===== src/rtl/pq_pkg.sv =====
// pq_pkg: shared key/value type and arbiter state encoding for the PQ request path
package pq_pkg;
    localparam int PQ_KW = 8;
    localparam int PQ_VW = 8;
    typedef struct packed {
        logic [PQ_KW-1:0] key;
        logic [PQ_VW-1:0] value;
    } kv_t;
    typedef enum logic [1:0] {IDLE, ISSUE, WAIT, RESP} pq_arb_state_t;
endpackage


===== src/rtl/pq_req_arb_rr_arb.sv =====
// rr_arb: combinational rotating-priority encoder
// i_req: request vector, i_ptr: highest-priority index
// o_idx: first set request at or after i_ptr (cyclic), o_any: any request set
module rr_arb #(
    parameter int N  = 4,
    parameter int IW = $clog2(N)
) (
    input  logic [N-1:0]  i_req,
    input  logic [IW-1:0] i_ptr,
    output logic [IW-1:0] o_idx,
    output logic          o_any
);
    logic [IW-1:0] w_j;
    // scan from the farthest offset down so the nearest hit wins
    always_comb begin
        o_idx = '0;
        w_j   = '0;
        for (int k = N - 1; k >= 0; k--) begin
            w_j = IW'((int'(i_ptr) + k) % N);
            if (i_req[w_j]) o_idx = w_j;
        end
    end
    assign o_any = |i_req;
endmodule


===== src/rtl/pq_req_arb.sv =====
// pq_req_arb: round-robin sequencer sharing one priority queue among NREQ requesters
// req_*: per-requester valid/op/kv in, one-hot req_ack out
// rsp_*: acknowledge response (id, dequeued kv, reject flag)
// pq_*: strobes and data to the PQ, head/full/empty/busy back from it
// op_cnt/err_cnt: saturating counts of completed and rejected ops
module pq_req_arb
    import pq_pkg::*;
#(
    parameter int NREQ = 4,
    parameter int KW   = 8,
    parameter int VW   = 8,
    parameter int CNTW = 16,
    localparam int W   = KW + VW,
    localparam int IW  = $clog2(NREQ)
) (
    input  logic            clk,
    input  logic            rst,
    input  logic [NREQ-1:0] req_valid,
    input  logic [NREQ-1:0] req_op,
    input  logic [NREQ*W-1:0] req_kv,
    output logic [NREQ-1:0] req_ack,
    output logic            rsp_valid,
    output logic [IW-1:0]   rsp_id,
    output logic [W-1:0]    rsp_kv,
    output logic            rsp_err,
    output logic            pq_enq,
    output logic            pq_deq,
    output logic [W-1:0]    pq_kvi,
    input  logic [W-1:0]    pq_kvo,
    input  logic            pq_full,
    input  logic            pq_empty,
    input  logic            pq_busy,
    output logic [CNTW-1:0] op_cnt,
    output logic [CNTW-1:0] err_cnt
);
    pq_arb_state_t   r_state;
    logic [IW-1:0]   r_ptr;
    logic [IW-1:0]   r_id;
    logic            r_op;
    logic            r_err;
    logic [W-1:0]    r_kv;
    logic [W-1:0]    r_data;
    logic [CNTW-1:0] r_op_cnt;
    logic [CNTW-1:0] r_err_cnt;
    logic [IW-1:0]   w_idx;
    logic            w_any;
    logic            w_rej;

    rr_arb #(.N(NREQ), .IW(IW)) u_rr (
        .i_req (req_valid),
        .i_ptr (r_ptr),
        .o_idx (w_idx),
        .o_any (w_any)
    );

    assign w_rej     = req_op[w_idx] ? pq_empty : pq_full;
    assign rsp_valid = r_state == RESP;
    assign req_ack   = rsp_valid ? NREQ'(1) << r_id : '0;
    assign rsp_id    = rsp_valid ? r_id : '0;
    assign rsp_kv    = rsp_valid ? r_data : '0;
    assign rsp_err   = rsp_valid & r_err;
    assign pq_enq    = (r_state == ISSUE) & ~r_op;
    assign pq_deq    = (r_state == ISSUE) & r_op;
    assign pq_kvi    = pq_enq ? r_kv : '0;
    assign op_cnt    = r_op_cnt;
    assign err_cnt   = r_err_cnt;

    always_ff @(posedge clk or posedge rst) begin
        if (rst) begin
            r_state   <= IDLE;
            r_ptr     <= '0;
            r_id      <= '0;
            r_op      <= 1'b0;
            r_err     <= 1'b0;
            r_kv      <= '0;
            r_data    <= '0;
            r_op_cnt  <= '0;
            r_err_cnt <= '0;
        end else begin
            case (r_state)
                IDLE: if (w_any) begin
                    r_id    <= w_idx;
                    r_op    <= req_op[w_idx];
                    r_kv    <= req_kv[w_idx*W +: W];
                    r_data  <= '0;
                    r_err   <= w_rej;
                    r_state <= w_rej ? RESP : ISSUE;
                end
                ISSUE: begin
                    // head is sampled alongside the dequeue strobe, before the PQ pops it
                    if (r_op) r_data <= pq_kvo;
                    r_state <= WAIT;
                end
                WAIT: if (!pq_busy) r_state <= RESP;
                RESP: begin
                    if (r_err) r_err_cnt <= r_err_cnt + CNTW'(~&r_err_cnt);
                    else r_op_cnt <= r_op_cnt + CNTW'(~&r_op_cnt);
                    r_ptr   <= (r_id == IW'(NREQ - 1)) ? '0 : r_id + 1'b1;
                    r_state <= IDLE;
                end
                default: r_state <= IDLE;
            endcase
        end
    end
endmodule

===== config.mk =====
export PLATFORM = ihp-sg13g2
export DESIGN_NAME = pq_req_arb
export DESIGN_NICKNAME = d
export VERILOG_FILES = /design/src/rtl/pq_pkg.sv /design/src/rtl/pq_req_arb_rr_arb.sv /design/src/rtl/pq_req_arb.sv
export SDC_FILE = /design/constraint.sdc
export NUM_CORES = 1
export LEC_CHECK = 0
export BUFFER_PORTS_ARGS = -buffer_cell sg13g2_buf_2
export CORE_MARGIN = 30
export CORE_UTILIZATION = 55
export CTS_BUF_LIST = sg13g2_buf_8
export CTS_CLUSTER_SIZE = 4
export DETAILED_ROUTE_END_ITERATION = 16
export PLACE_DENSITY_LB_ADDON = 0.05
export SLEW_MARGIN = 20
export SYNTH_ARGS = -nofsm -noshare
export SYNTH_HDL_FRONTEND = slang
export SYNTH_HIERARCHICAL = 1
export SYNTH_SLANG_ARGS = --single-unit

===== constraint.sdc =====
create_clock -name clk -period 4.22 [get_ports clk]
set_input_delay 0.844 -clock clk [delete_from_list [all_inputs] [get_ports clk]]
set_output_delay 0.844 -clock clk [all_outputs]
set_load 0.01 [all_outputs]

===== ihp-sg13g2_excerpts/config.mk =====
# Excerpt of ihp-sg13g2/config.mk
# A value set with ?= is a default, which the design's own settings replace.
export DONT_USE_CELLS += \
sg13g2_lgcp_1 \
sg13g2_sighold \
sg13g2_slgcp_1 \
sg13g2_dfrbp_2
export IO_PLACER_V ?= Metal2
export IO_PLACER_H ?= Metal3
export CORE_MARGIN ?= 17.5
export PLACE_DENSITY ?= 0.65
export MIN_ROUTING_LAYER    ?= Metal2
export MAX_ROUTING_LAYER    ?= Metal5

===== ihp-sg13g2_excerpts/tech.lef =====
# Excerpt of ihp-sg13g2/lef/sg13g2_tech.lef
LAYER Metal2
  TYPE ROUTING ;
  DIRECTION VERTICAL ;
  PITCH 0.48 ;
  WIDTH 0.20 ;
END Metal2
LAYER Metal3
  TYPE ROUTING ;
  DIRECTION HORIZONTAL ;
  PITCH 0.42 ;
  WIDTH 0.20 ;
END Metal3
LAYER Metal4
  TYPE ROUTING ;
  DIRECTION VERTICAL ;
  PITCH 0.48 ;
  WIDTH 0.20 ;
END Metal4
LAYER Metal5
  TYPE ROUTING ;
  DIRECTION HORIZONTAL ;
  PITCH 0.42 ;
  WIDTH 0.20 ;
END Metal5
# Excerpt of ihp-sg13g2/lef/sg13g2_stdcell.lef
SITE CoreSite
  CLASS CORE ;
  SIZE 0.48 BY 3.78 ;
END CoreSite

===== ihp-sg13g2_excerpts/setRC.tcl =====
# Excerpt of ihp-sg13g2/setRC.tcl
# Resistance in kohm and capacitance in pF, per um of wire. Final timing uses extracted values instead.
set_layer_rc -layer Metal2 -resistance 2.53519E-03 -capacitance 1.69121E-04
set_layer_rc -layer Metal3 -resistance 1.54329E-03 -capacitance 1.82832E-04
set_layer_rc -layer Metal4 -resistance 6.31424E-04 -capacitance 1.66454E-04
set_layer_rc -layer Metal5 -resistance 6.84051E-04 -capacitance 8.57431E-05
set_wire_rc -signal -resistance 2.07259E-03 -capacitance 1.73072E-04
set_wire_rc -clock -resistance 2.48603E-03 -capacitance 1.44812E-04

===== ihp-sg13g2_excerpts/cells.lib =====
/* Parts of the Liberty data used for synthesis and timing (excerpt, values as in the source). It
   holds, for a selection of cell families, the type with the most instances after synthesis of run
   1. Some cells of the worst setup path after layout of run 1 are included. Delay tables are given
   for some arcs of that path, cut to the rows and columns near its slews and loads. Of an arc's
   conditions, only those that set its delay on the path are kept. The other tables are samples, cut
   to their first index points. Everything else is left out. */
/* ihp-sg13g2/lib/sg13g2_stdcell_typ_1p20V_25C.lib */
library (sg13g2_stdcell_typ_1p20V_25C) {
  delay_model : table_lookup;
  capacitive_load_unit (1,pf);
  leakage_power_unit : "1pW";
  time_unit : "1ns";
  voltage_unit : "1V";
  input_threshold_pct_fall : 50;
  input_threshold_pct_rise : 50;
  nom_temperature : 25;
  nom_voltage : 1.2;
  output_threshold_pct_fall : 50;
  output_threshold_pct_rise : 50;
  slew_lower_threshold_pct_fall : 20;
  slew_lower_threshold_pct_rise : 20;
  slew_upper_threshold_pct_fall : 80;
  slew_upper_threshold_pct_rise : 80;
  operating_conditions (sg13g2_stdcell_typ_1p20V_25C) {
    process : 1;
    temperature : 25;
    voltage : 1.2;
  }
  power_lut_template (POWER_7x7ds1) {
    variable_1 : input_transition_time;
    variable_2 : total_output_net_capacitance;
  }
  lu_table_template (TIMING_DELAY_7x7ds1) {
    variable_1 : input_net_transition;
    variable_2 : total_output_net_capacitance;
  }
  power_lut_template (passive_POWER_7x1ds1) {
    variable_1 : input_transition_time;
  }
  cell (sg13g2_a21o_1) {
    area : 12.7008;
    pin (X) {
      direction : "output";
      function : "((A1*A2)+B1)";
      timing () {
        related_pin : "B1";
        timing_sense : positive_unate;
        timing_type : combinational;
        when : "(A1 * !A2)";
        cell_fall (TIMING_DELAY_7x7ds1) {
          index_1 ("0.0186, 0.0966, 0.174");
          index_2 ("0.001, 0.0234, 0.039");
          values ( \
            "0.0901402, 0.154753, 0.190701", \
            "0.12255, 0.187535, 0.223801", \
            "0.146158, 0.212662, 0.249121" \
          );
        }
      }
    }
    pin (A1) {
      direction : "input";
      capacitance : 0.00271758;
    }
    pin (A2) {
      direction : "input";
      capacitance : 0.00280734;
    }
    pin (B1) {
      direction : "input";
      capacitance : 0.00263163;
    }
  }
  cell (sg13g2_a21oi_1) {
    area : 9.072;
    cell_leakage_power : 114.477;
    pin (Y) {
      direction : "output";
      function : "!((A1*A2)+B1)";
    }
    pin (A1) {
      direction : "input";
      capacitance : 0.00301392;
    }
    pin (A2) {
      direction : "input";
      capacitance : 0.00304949;
    }
    pin (B1) {
      direction : "input";
      capacitance : 0.00287829;
    }
  }
  cell (sg13g2_a221oi_1) {
    area : 14.5152;
    pin (Y) {
      direction : "output";
      function : "!((A1*A2)+(B1*B2)+C1)";
      timing () {
        related_pin : "B1";
        timing_sense : negative_unate;
        timing_type : combinational;
        when : "(A1 * !A2 * B2 * !C1)";
        cell_rise (TIMING_DELAY_7x7ds1) {
          index_1 ("0.0186, 0.0966, 0.174");
          index_2 ("0.039, 0.0648, 0.108");
          values ( \
            "0.433787, 0.660945, 1.04095", \
            "0.464102, 0.691878, 1.0722", \
            "0.490416, 0.718543, 1.0994" \
          );
        }
      }
    }
    pin (A1) {
      direction : "input";
      capacitance : 0.00296655;
    }
    pin (A2) {
      direction : "input";
      capacitance : 0.00300247;
    }
    pin (B1) {
      direction : "input";
      capacitance : 0.00292453;
    }
    pin (B2) {
      direction : "input";
      capacitance : 0.00302059;
    }
    pin (C1) {
      direction : "input";
      capacitance : 0.0028559;
    }
  }
  cell (sg13g2_and2_1) {
    area : 9.072;
    cell_leakage_power : 137.61;
    pin (X) {
      direction : "output";
      function : "(A*B)";
      internal_power () {
        related_pin : "B";
        rise_power (POWER_7x7ds1) {
          index_1 ("0.0186, 0.0966, 0.174");
          index_2 ("0.001, 0.0234, 0.039");
          values ( \
            "0.00794628, 0.00835555, 0.00835794", \
            "0.00769558, 0.00806195, 0.00815991", \
            "0.00764991, 0.00795531, 0.00799066" \
          );
        }
      }
    }
    pin (A) {
      direction : "input";
      capacitance : 0.00254256;
    }
    pin (B) {
      direction : "input";
      capacitance : 0.00253612;
    }
  }
  cell (sg13g2_buf_1) {
    area : 7.2576;
    pin (X) {
      direction : "output";
      function : "A";
      timing () {
        related_pin : "A";
        timing_sense : positive_unate;
        timing_type : combinational;
        cell_rise (TIMING_DELAY_7x7ds1) {
          index_1 ("0.3294, 0.6408");
          index_2 ("0.0648, 0.108");
          values ( \
            "0.317797, 0.437829", \
            "0.363637, 0.483223" \
          );
        }
      }
    }
    pin (A) {
      direction : "input";
      capacitance : 0.00226339;
    }
  }
  cell (sg13g2_buf_2) {
    area : 9.072;
    pin (X) {
      direction : "output";
      function : "A";
      timing () {
        related_pin : "A";
        timing_sense : positive_unate;
        timing_type : combinational;
        cell_fall (TIMING_DELAY_7x7ds1) {
          index_1 ("0.0186, 0.0966");
          index_2 ("0.001, 0.0468");
          values ( \
            "0.0610477, 0.122568", \
            "0.0973287, 0.160149" \
          );
        }
      }
    }
    pin (A) {
      direction : "input";
      capacitance : 0.00261926;
    }
  }
  cell (sg13g2_dfrbpq_1) {
    area : 48.9888;
    cell_leakage_power : 510.516;
    pin (Q) {
      direction : "output";
      function : "IQ";
    }
    pin (CLK) {
      direction : "input";
      capacitance : 0.00276968;
      internal_power () {
        rise_power (passive_POWER_7x1ds1) {
          index_1 ("0.0186, 0.0966");
          values ( \
            "0.0110468, 0.0106605" \
          );
        }
      }
    }
    pin (D) {
      direction : "input";
      capacitance : 0.00141962;
    }
    pin (RESET_B) {
      direction : "input";
      capacitance : 0.00508666;
    }
    ff (IQ,IQN) {
      clear : "RESET_B'";
      clocked_on : "CLK";
      next_state : "D";
    }
  }
  cell (sg13g2_inv_1) {
    area : 5.4432;
    cell_leakage_power : 63.0032;
    pin (Y) {
      direction : "output";
      function : "!(A)";
    }
    pin (A) {
      direction : "input";
      capacitance : 0.00286745;
    }
  }
  cell (sg13g2_mux2_1) {
    area : 18.144;
    cell_leakage_power : 246.339;
    pin (X) {
      direction : "output";
      function : "(!S*A0)+(S*A1)";
      timing () {
        related_pin : "A0";
        timing_sense : positive_unate;
        timing_type : combinational;
        cell_fall (TIMING_DELAY_7x7ds1) {
          index_1 ("0.0186, 0.0966, 0.174");
          index_2 ("0.001, 0.0234");
          values ( \
            "0.0971854, 0.171616", \
            "0.128783, 0.204304", \
            "0.152721, 0.23051" \
          );
        }
      }
    }
    pin (A0) {
      direction : "input";
      capacitance : 0.00278055;
    }
    pin (A1) {
      direction : "input";
      capacitance : 0.00288461;
    }
    pin (S) {
      direction : "input";
      capacitance : 0.00505031;
    }
  }
  cell (sg13g2_mux4_1) {
    area : 38.1024;
    pin (X) {
      direction : "output";
      function : "(A0*(!S0*!S1))+(A1*(S0*!S1))+(A2*(!S0*S1))+(A3*(S0*S1))";
      timing () {
        related_pin : "S0";
        timing_sense : negative_unate;
        timing_type : combinational;
        when : "(A2 * !A3 * S1)";
        cell_fall (TIMING_DELAY_7x7ds1) {
          index_1 ("0.3294, 0.6408, 1.263");
          index_2 ("0.001, 0.0234");
          values ( \
            "0.296848, 0.377372", \
            "0.352369, 0.433161", \
            "0.432988, 0.514317" \
          );
        }
      }
    }
    pin (A0) {
      direction : "input";
      capacitance : 0.0027824;
    }
    pin (A1) {
      direction : "input";
      capacitance : 0.00275974;
    }
    pin (A2) {
      direction : "input";
      capacitance : 0.00278105;
    }
    pin (A3) {
      direction : "input";
      capacitance : 0.00284281;
    }
    pin (S0) {
      direction : "input";
      capacitance : 0.00824878;
    }
    pin (S1) {
      direction : "input";
      capacitance : 0.00501805;
    }
  }
  cell (sg13g2_nor2b_1) {
    area : 9.072;
    pin (Y) {
      direction : "output";
      function : "!(A+!B_N)";
      timing () {
        related_pin : "B_N";
        timing_sense : positive_unate;
        timing_type : combinational;
        cell_fall (TIMING_DELAY_7x7ds1) {
          index_1 ("0.0186, 0.0966, 0.174");
          index_2 ("0.001, 0.0234, 0.039");
          values ( \
            "0.0589287, 0.112919, 0.147915", \
            "0.0923238, 0.147495, 0.182569", \
            "0.113054, 0.169206, 0.204346" \
          );
        }
      }
    }
    pin (A) {
      direction : "input";
      capacitance : 0.00292348;
    }
    pin (B_N) {
      direction : "input";
      capacitance : 0.00226593;
    }
  }
}

Use of the excerpt's cells after synthesis of run 1
Cells by type: dfrbpq_1 (number 72, total area 3527.2 µm²); and2_1 (number 50, total area 453.6 µm²); inv_1 (number 25, total area 136.1 µm²); a21oi_1 (number 22, total area 199.6 µm²); mux2_1 (number 20, total area 362.9 µm²); mux4_1 (number 17, total area 647.7 µm²); buf_1 (number 13, total area 94.3 µm²); nor2b_1 (number 5, total area 45.4 µm²); a21o_1 (number 2, total area 25.4 µm²); buf_2 (number 2, total area 18.1 µm²); a221oi_1 (number 1, total area 14.5 µm²); types not in the excerpt (22) (number 111, total area 1191.4 µm²); all cells (number 340, total area 6716.2 µm²).

Slew, load and delay along the final worst setup path of run 1
With extracted wires. A load is pins plus wire; the timer also models wire resistance, so a delay can differ from the table's value at that load.

Path type: input port to flip-flop. Input arrival: 0.8440 ns.

Arcs: buf_2 (timing arc A->X, edges fall->fall, wire delay to the input 0.0001 ns, slew at the input 0.0001 ns, load 0.0164 pF, cell delay 0.0729 ns); nor2b_1 (timing arc B_N->Y, edges fall->fall, wire delay to the input 0.0001 ns, slew at the input 0.0364 ns, load 0.0043 pF, cell delay 0.0746 ns); a21o_1 (timing arc B1->X, edges fall->fall, wire delay to the input 0.0000 ns, slew at the input 0.0361 ns, load 0.0037 pF, cell delay 0.1053 ns); a221oi_1 (timing arc B1->Y, edges fall->rise, wire delay to the input 0.0000 ns, slew at the input 0.0292 ns, load 0.0437 pF, cell delay 0.4784 ns); buf_1 (timing arc A->X, edges rise->rise, wire delay to the input 0.0010 ns, slew at the input 0.5901 ns, load 0.0942 pF, cell delay 0.4368 ns); mux4_1 (timing arc S0->X, edges rise->fall, wire delay to the input 0.0008 ns, slew at the input 0.3860 ns, load 0.0064 pF, cell delay 0.3264 ns); mux2_1 (timing arc A0->X, edges fall->fall, wire delay to the input 0.0001 ns, slew at the input 0.0544 ns, load 0.0038 pF, cell delay 0.1210 ns).

Arrival time: 2.4615 ns. Required time: 4.3248 ns. Path slack: 1.8632 ns.

==> impl_metrics.yaml, run 1 <==
status:
  status: "finished, violations left"
  violations: "fanout limit"
synthesis:
  synth_top_cell_by_area: "dfrbpq_1"
  syn_inst: 340
  syn_area_per_cell_sq_um: 19.8
  synth_ff_type: "dfrbpq_1"
  yosys_warnings: 4
  synth_top_cell_area_share: 0.525
  ys_seq_area_frac: 0.525
  synth_area_sq_mm: 0.00672
  synthTopCellsByArea: "dfrbpq_1 53%, mux4_1 9.6%, and2_1 6.8%, mux2_1 5.4%, xnor2_1 3.2%"
  synth_fp_nets: 433
  ys_ff_latch: 72
  ys_types: 33
floorplanning:
  die_h_um: 171
  core_sq_mm: 0.0120
  n_tap_cell: 0
  start_util: 0.557
  dieArea_sq_mm: 0.0291
  ioPinCount: 167
  die_w_um: 171
  core.rowCount: 29
grt:
  grt_pass1_wl_um: 24500
  grt_overflow_total: 0
  antenna_found_initial: 0
  grt_max_degree: 17
  grt_pass1_vias: 3227
  track_usage: 0.0778
timing:
  fmax_mhz: 424
  finClkSkew_ps: 2.84
  setup_tns_ps: 0
  fin_crit_sh: 0.558
  drv_fanout: 1
  tightest_slew_ps: 590
  hold_slack_ps: 290
  finalWorstSetupSlack_ps: 1860
  rsz0062_at_grt: "no"
  hold_viol: 0
  min_period_ps: 2360
  drv_slew: 0
  max_slew_margin: 0.765
  setup_viol: 0
cts:
  cts_resized: 0
  htree_levels: 4
  clk_pin_slew_worst_paths_ps: 30
  postCtsHoldBufs: 0
  cts_buffers: 17
  cts_setup_buffers: 0
  cts_root_buffer: "buf_8"
  cts_tree: "done"
  cts_buffer_depth: 2
  cts.sinks: 72
  clock_latency_ps: 230
placed_design:
  placed_cell_area_sq_mm: 0.00829
  portBuffers: 166
  finalWeightedCongestion: 0.616
  pre_cts_ws_ps: 1640
  hpwl_um: 14000
critical_path:
  path_class: "in2reg"
  crit_fanout: 8
  cp.required_ps: 4320
  critPathArrivalTime_ps: 2460
  cp-start-kind: "primary input"
  end_kind: "flip-flop"
routing:
  route.metal3.wl_um: 7080
  routed_via_density: 5.65
  wl_per_cell_um: 30.7
  wl_metal2_um: 9290
  wl_um: 16700
  drt_pass1_iterations: 4
  antenna_left: 0
  drc: 0
  drtIter0Drc: 188
  dr_wl_metal4_um: 280
  vias: 3063
layout:
  syn_to_final_growth_pct: 30.1
  multi_input_area_sq_mm: 0.00293
  register_area_sq_mm: 0.00353
  antenna_cells: 0
  fin_nets: 629
  fin_area_sq_mm: 0.00874
  n_fill_cell: 542
  drive_above_1_share: 0.351
pwr:
  power_density_mw_per_mm2: 281
  ir_drop_mv: 3.00
  leakagePower_nw: 269
  power_mw: 2.45
min_path:
  hold_path_class: "reg2reg"
run:
  maxCapViolations: 0
[cell families after synthesis]
| family | count (synthesis) | share of synthesized area |
|---|---|---|
| and+or+nand+nor | 123 | 0.172 |
| DFF | 72 | 0.525 |
| AOI/OAI and AO/OA | 48 | 0.0715 |
| buffers and inverters | 41 | 0.0392 |
| muxes | 38 | 0.153 |
| xor gates and xnor gates | 18 | 0.0389 |
[flip-flops by register name, summed over array words and instances, names as in the netlist]
name	flops
err_cnt	16
op_cnt	16
r_data	16
r_err	1
r_id	2
r_kv	16
r_op	1
r_ptr	2
r_state	2
[final cells by class]
cell class	count	area share
clock inverters	8	0.00498
clock buffers	17	0.0459
flip-flops and latches	72	0.404
repair buffers	193	0.195
inverters	25	0.0156
multi-input cells	227	0.335
[Yosys cell counts (5+ instances only)]
cell and number:
a21oi_1 22, mux4_1 17, nor2_1 13, nand2_1 10
inv_1 25, nand4_1 15, nor3_1 6, and2_1 50
mux2_1 20, nand3_1 6, xnor2_1 15, a22oi_1 18
buf_1 13, o21ai_1 5, nor2b_1 5, dfrbpq_1 72
[where the power goes]
part / internal (mW) / total [mW] / switching [mW]
clock network: 0.298 / 0.481 / 0.182
registers: 1.20 / 1.30 / 0.0999
logic: 0.379 / 0.671 / 0.292
[metal layers]
layer / up-vias / part of all wire / global-route usage
Metal5: - / 0 / 0
Metal4: 0 / 0.017 / 0
Metal3: 60 / 0.43 / 0.119
Metal2: 1332 / 0.56 / 0.201
Metal1: 1671 / - / -
[stage by stage]
stage               instances  utilization
floorplan                 340            -
detailed placement        517        0.688
CTS                       542        0.725
finish                    542        0.725
global placement          517        0.688
global route              542        0.725
[cells in the final DEF, fill, tap and decap left out, types with 2 or more instances in the layout]
cell type    n
buf_2      166
dfrbpq_1    72
and2_1      50
inv_1       33
buf_1       27
a21oi_1     22
mux2_1      20
a22oi_1     18
mux4_1      17
buf_8       17
nand4_1     15
xnor2_1     15
nor2_1      13
nand2_1     10
nand3_1      6
nor3_1       6
o21ai_1      5
nor2b_1      5
xor2_1       3
or2_1        3
and3_1       3
nand2b_1     3
nor4_1       2
a21o_1       2
[worst max-delay path, cell delays in order]
cell,delay [ps]
buf_2,70
nor2b_1,70
a21o_1,110
a221oi_1,480
buf_1,440
mux4_1,330
mux2_1,120
[worst paths after layout]
kind	from	end	slack, ps	depth (start not counted)
worst min register to register	op_cnt[10]	op_cnt[10]	290	1
worst max register to register	r_ptr[0]	r_kv[15]	2350	6
worst max-delay path	req_valid[2]	r_kv[15]	1860	7
max in group asynchronous	rst	r_kv[14]	2570	5
worst min-delay path	op_cnt[10]	op_cnt[10]	290	1
min in group asynchronous	rst	r_data[4]	920	2
Power figures use the tool's default switching activity.
==> inputs of run 2 (changes only) <==
--- a/config.mk
+++ b/config.mk
@@ -5,9 +5,10 @@
 export SDC_FILE = /design/constraint.sdc
 export NUM_CORES = 1
 export LEC_CHECK = 0
+export ABC_AREA = 1
 export BUFFER_PORTS_ARGS = -buffer_cell sg13g2_buf_2
 export CORE_MARGIN = 30
-export CORE_UTILIZATION = 55
+export CORE_UTILIZATION = 47
 export CTS_BUF_LIST = sg13g2_buf_8
 export CTS_CLUSTER_SIZE = 4
 export DETAILED_ROUTE_END_ITERATION = 16
==> constraint.sdc (replaced) <==
create_clock -name clk -period 1.95 [get_ports clk]
set_input_delay 0.39 -clock clk [delete_from_list [all_inputs] [get_ports clk]]
set_output_delay 0.39 -clock clk [all_outputs]
set_load 0.01 [all_outputs]
==> impl_metrics.yaml, run 2 <==
grt:
  grt_overflow_total: 0
  grt_pass1_wl_um: 28100
  grt_pass1_vias: 4033
  track_usage: 0.0732
  grtUsagemetal2: 0.180
  grt_max_degree: 17
  gr-usage-metal3: 0.119
  antenna_found_initial: 0
  grt_use_metal4: 0
  grt.busiest_layer: "Metal2"
critical_path:
  rr_endpoint: "r_kv[4]"
  path_buf_inv: 5
  max_stage_delay_ps: 210
  critPathArrivalTime_ps: 1800
  crit_chain: "buf_2 -> inv_8 -> nand2_2 -> nand2_2 -> nand2_2 -> nor2b_2 -> nand3_1 -> nand2_2 -> buf_2 -> buf_2 -> buf_1 -> a21oi_1 -> a21oi_1 -> a21oi_1"
  crit_fanout: 8
  path_class: "reg2reg"
  reg2reg_slack_ps: 250
  end_kind: "flip-flop"
  r2r_cells: 14
  cp-start-kind: "flip-flop"
  crit_family: "buffers and inverters"
  r2r_start: "r_ptr[0]"
  crit_top_cell: "nand2_2"
  worst_path_max_delay_cell: "dfrbpq_1"
  cp.required_ps: 2050
synthesis:
  ys_seq_area_frac: 0.472
  synth_top_cell_area_share: 0.472
  synthXorXnorAreaFrac: 0.0388
  synth_fp_nets: 621
  syn_inst: 528
  synth_commonest_cells: "77 x inv_1, 72 x dfrbpq_1, 71 x nand2_1, 54 x o21ai_1, 51 x a21oi_1"
  synth_ff_type: "dfrbpq_1"
  ys_ff_latch: 72
  yosys_warnings: 4
  synth_top_cell_by_area: "dfrbpq_1"
  synth_most_common_cell: "inv_1"
  syn_area_per_cell_sq_um: 14.2
  synthMuxAreaShare: 0.0291
  synth_area_sq_mm: 0.00748
  synth-simple-area-share: 0.242
  ys_types: 27
  synthTopCellsByArea: "dfrbpq_1 47%, nand2_1 6.9%, o21ai_1 6.6%, a21oi_1 6.2%, inv_1 5.6%"
  synth_compound_area_frac: 0.127
  synth_comb_area_leader: "simple AND/OR/NAND/NOR gates"
timing:
  drv_slew: 0
  finClkSkew_ps: 7.07
  fmax_mhz: 587
  setup_tns_ps: 0
  setup_viol: 0
  hold_slack_ps: 278
  max_slew_margin: 0.899
  drv_fanout: 1
  tightest_slew_ps: 254
  fin_crit_sh: 0.873
  finalWorstSetupSlack_ps: 247
  min_period_ps: 1700
  rsz0062_at_grt: "no"
  hold_viol: 0
pwr:
  leakagePower_nw: 438
  power_density_mw_per_mm2: 661
  ir_drop_mv: 9.69
min_path:
  whs_endpoint: "r_state[0]"
  whs_path_depth: 1
  worstHoldStart: "r_state[0]"
  hold_path_class: "reg2reg"
cts:
  clk_pin_slew_worst_paths_ps: 30
  clock_latency_ps: 220
  cts_root_buffer: "buf_8"
  cts_buffer_depth: 2
  cts_setup_buffers: 0
  cts.sinks: 72
  htree_levels: 4
  postCtsHoldBufs: 0
  cts_buffers: 17
  cts_resized: 0
  cts_tree: "done"
layout:
  multi_input_area_sq_mm: 0.00327
  fin_nets: 830
  drive_above_1_share: 0.289
  n_fill_cell: 860
  antenna_cells: 0
  final_cell_mix: "170 x buf_2, 85 x inv_1, 72 x dfrbpq_1"
  syn_to_final_growth_pct: 27.8
  register_area_sq_mm: 0.00353
  layout_commonest_cell: "buf_2"
routing:
  drtIter0Drc: 165
  wl_um: 19000
  routed_via_density: 5.24
  antenna_left: 0
  drc: 0
  vias: 3891
  drt_pass1_iterations: 4
  wl_per_cell_um: 25.6
floorplanning:
  die_h_um: 186
  core_sq_mm: 0.0157
  core.rowCount: 33
  n_tap_cell: 0
  die_w_um: 186
  dieArea_sq_mm: 0.0346
  start_util: 0.477
  ioPinCount: 167
status:
  status: "finished, violations left"
  violations: "fanout limit"
placed_design:
  finalWeightedCongestion: 0.592
  hpwl_um: 16000
  portBuffers: 166
  pre_cts_ws_ps: 185
run:
  maxCapViolations: 0
==> run 2: cell count changes after synthesis, moves of 29 or more <==
cell     change
o21ai_1     +49
nor2b_1     +32
a21oi_1     +29
nor2_1      +34
inv_1       +52
and2_1      -50
nand2_1     +61
==> run 2: cell families (layout without fill, tap and decap cells) <==
group,Yosys count,after routing
AND/OR/NAND/NOR,216,216
AO/OA/AOI/OAI,105,105
buffers and inverters,103,318
flip-flops,72,72
XOR/XNOR,20,20
multiplexers,12,12
==> run 2: worst max-delay path by stage <==
stage | slack [ps] | end | start | cells past startpoint
2_1_floorplan | 100 | err_cnt[0] | rst | 1
3_3_place_gp | 250 | r_state[1] | req_valid[2] | 16
3_5_place_dp | 180 | r_kv[4] | req_valid[3] | 13
4_1_cts | 250 | r_kv[4] | r_ptr[0] | 14
5_1_grt | 60 | r_kv[2] | r_ptr[0] | 16
6_report | 250 | r_kv[4] | r_ptr[0] | 14
==> run 2: cell type report <==
class / instances / share of cell area
Clock inverter: 8 / 0.00456
Sequential cell: 72 / 0.369
Inverter: 81 / 0.0481
Clock buffer: 17 / 0.0420
Multi-Input combinational cell: 353 / 0.343
Timing Repair Buffer: 212 / 0.193
==> run 2: metrics by stage <==
| step | instance area, sq um | power, mW | utilization | instances |
|---|---|---|---|---|
| floorplan | 7480 | 4.52 | - | 528 |
| global placement | 9110 | 5.21 | 0.581 | 718 |
| detailed placement | 9110 | 5.28 | 0.581 | 718 |
| CTS | 9550 | 6.36 | 0.609 | 743 |
| global route | 9550 | 6.73 | 0.609 | 743 |
| finish | 9550 | 6.31 | 0.609 | 743 |
==> run 2: power breakdown <==
group          internal, mW  total, mW  switching, mW
Sequential             2.64       2.81          0.172
Combinational          1.01       2.44           1.42
Clock                 0.646       1.06          0.416
==> run 2: metal layers <==
layer	part of all wire	wire length, um
Metal4	0.0095	181
Metal2	0.54	10200
Metal5	0	0
Metal3	0.46	8660
==> inputs of run 3 (changes only) <==
--- a/config.mk
+++ b/config.mk
@@ -12,7 +12,7 @@
 export CTS_BUF_LIST = sg13g2_buf_8
 export CTS_CLUSTER_SIZE = 4
 export DETAILED_ROUTE_END_ITERATION = 16
-export PLACE_DENSITY_LB_ADDON = 0.05
+export PLACE_DENSITY_LB_ADDON = 0.15
 export SLEW_MARGIN = 20
 export SYNTH_ARGS = -nofsm -noshare
 export SYNTH_HDL_FRONTEND = slang
==> impl_metrics.yaml, run 3 (same netlist as run 2, synthesis figures left out) <==
pwr:
  intPower_mw: 4.32
  p_switching_mw: 2.00
  ir_drop_mv: 12.2
  pwr-share-clk: 0.168
  seqPwrFrac: 0.445
  combPwrFrac: 0.388
  leakagePower_nw: 438
  power_density_mw_per_mm2: 660
  swShare: 0.316
routing:
  routed_via_density: 5.32
  antenna_left: 0
  wl_per_cell_um: 25.5
  drt_pass1_iterations: 4
  wl_um: 18900
  vias: 3944
  drtIter0Drc: 225
  drc: 0
floorplanning:
  core_sq_mm: 0.0157
  die_h_um: 186
  n_tap_cell: 0
  ioPinCount: 167
  die_w_um: 186
  start_util: 0.477
  dieArea_sq_mm: 0.0346
  core.rowCount: 33
timing:
  max_slew_margin: 0.889
  tightest_slew_ps: 277
  finalWorstSetupSlack_ps: 233
  min_period_ps: 1720
  fmax_mhz: 582
  hold_viol: 0
  drv_slew: 0
  setup_tns_ps: 0
  drv_fanout: 1
  rsz0062_at_grt: "no"
  finClkSkew_ps: 12.3
  fin_crit_sh: 0.881
  setup_viol: 0
cts:
  clock_latency_ps: 230
  cts_resized: 0
  cts_setup_buffers: 0
  cts_buffer_depth: 2
  clk_pin_slew_worst_paths_ps: 30
  htree_levels: 4
  cts_buffers: 17
  cts_tree: "done"
  cts_root_buffer: "buf_8"
  postCtsHoldBufs: 0
  cts.sinks: 72
placed_design:
  hpwl_um: 16000
  pre_cts_ws_ps: 182
  finalWeightedCongestion: 0.595
  portBuffers: 166
grt:
  grt_max_degree: 17
  grt_overflow_total: 0
  antenna_found_initial: 0
  grt_pass1_vias: 3988
  track_usage: 0.0742
  grt_pass1_wl_um: 28100
critical_path:
  cp.required_ps: 2040
  end_kind: "flip-flop"
  worst_path_max_delay_cell: "dfrbpq_1"
  max_stage_delay_ps: 210
  crit_chain: "buf_2 -> xor2_1 -> nor2_2 -> nor2_2 -> nand2_2 -> nand3_1 -> nand2_2 -> inv_1 -> buf_2 -> o21ai_1 -> o21ai_1 -> nand2_1 -> o21ai_1"
  crit_top_cell: "o21ai_1"
  critPathArrivalTime_ps: 1810
  reg2reg_slack_ps: 230
  cp-start-kind: "flip-flop"
  crit_fanout: 8
  path_class: "reg2reg"
layout:
  drive_above_1_share: 0.291
  layout_commonest_cell: "buf_2"
  n_fill_cell: 861
  multi_input_area_sq_mm: 0.00327
  antenna_cells: 0
  fin_nets: 828
  syn_to_final_growth_pct: 28.0
  register_area_sq_mm: 0.00353
  final_cell_mix: "169 x buf_2, 85 x inv_1, 72 x dfrbpq_1"
status:
  status: "finished, violations left"
  violations: "fanout limit"
min_path:
  hold_path_class: "reg2reg"
run:
  maxCapViolations: 0
-- run 3: final timing paths --
path / endpoint / from / depth (start not counted)
max: r_kv[12] / r_ptr[0] / 13
min: r_state[0] / r_state[0] / 1
min in group asynchronous: err_cnt[1] / rst / 2
max reg2reg: r_kv[12] / r_ptr[0] / 13
min reg2reg: r_state[0] / r_state[0] / 1
max in group asynchronous: r_data[12] / rst / 4
-- run 3: final cells by class --
| class | count | share of cell area |
|---|---|---|
| Clock buffer | 17 | 0.0419 |
| Timing Repair Buffer | 210 | 0.195 |
| Clock inverter | 8 | 0.00455 |
| Multi-Input combinational cell | 353 | 0.342 |
| Inverter | 81 | 0.0480 |
| Sequential cell | 72 | 0.369 |
-- run 3: critical path: cells and delay by family (launching register included) --
kind / cells / cell delay, ps
AOI/OAI and AO/OA: 3 / 220
and+or+nand+nor: 6 / 450
buffers and inverters: 3 / 520
xor gates and xnor gates: 1 / 180
DFF: 1 / 210
-- run 3: metal layers --
layer | global-route usage | vias to the layer above | wire, um
Metal1 | - | 2146 | -
Metal2 | 0.195 | 1746 | 10600
Metal3 | 0.111 | 52 | 7930
Metal4 | 0 | 0 | 336
Metal5 | 0 | - | 0
-- run 3: metrics by stage --
stage	area, sq um	utilization	instances	hold WS, ps	total power [mW]
2_1_floorplan	7480	-	528	256	4.52
3_3_place_gp	9120	0.582	716	270	5.23
3_5_place_dp	9120	0.582	716	273	5.29
4_1_cts	9570	0.610	741	281	6.37
5_1_grt	9570	0.610	741	294	6.74
6_report	9570	0.610	741	280	6.32
-- run 3: power groups by stage --
| stage | Clock (mW) | Sequential (mW) | Combinational, mW |
|---|---|---|---|
| after floorplan | 0 | 2.81 | 1.71 |
| after global placement | 0 | 2.82 | 2.41 |
| after detailed placement | 0 | 2.83 | 2.47 |
| after CTS | 1.08 | 2.81 | 2.48 |
| after global routing | 1.13 | 2.85 | 2.76 |
| final | 1.06 | 2.81 | 2.45 |
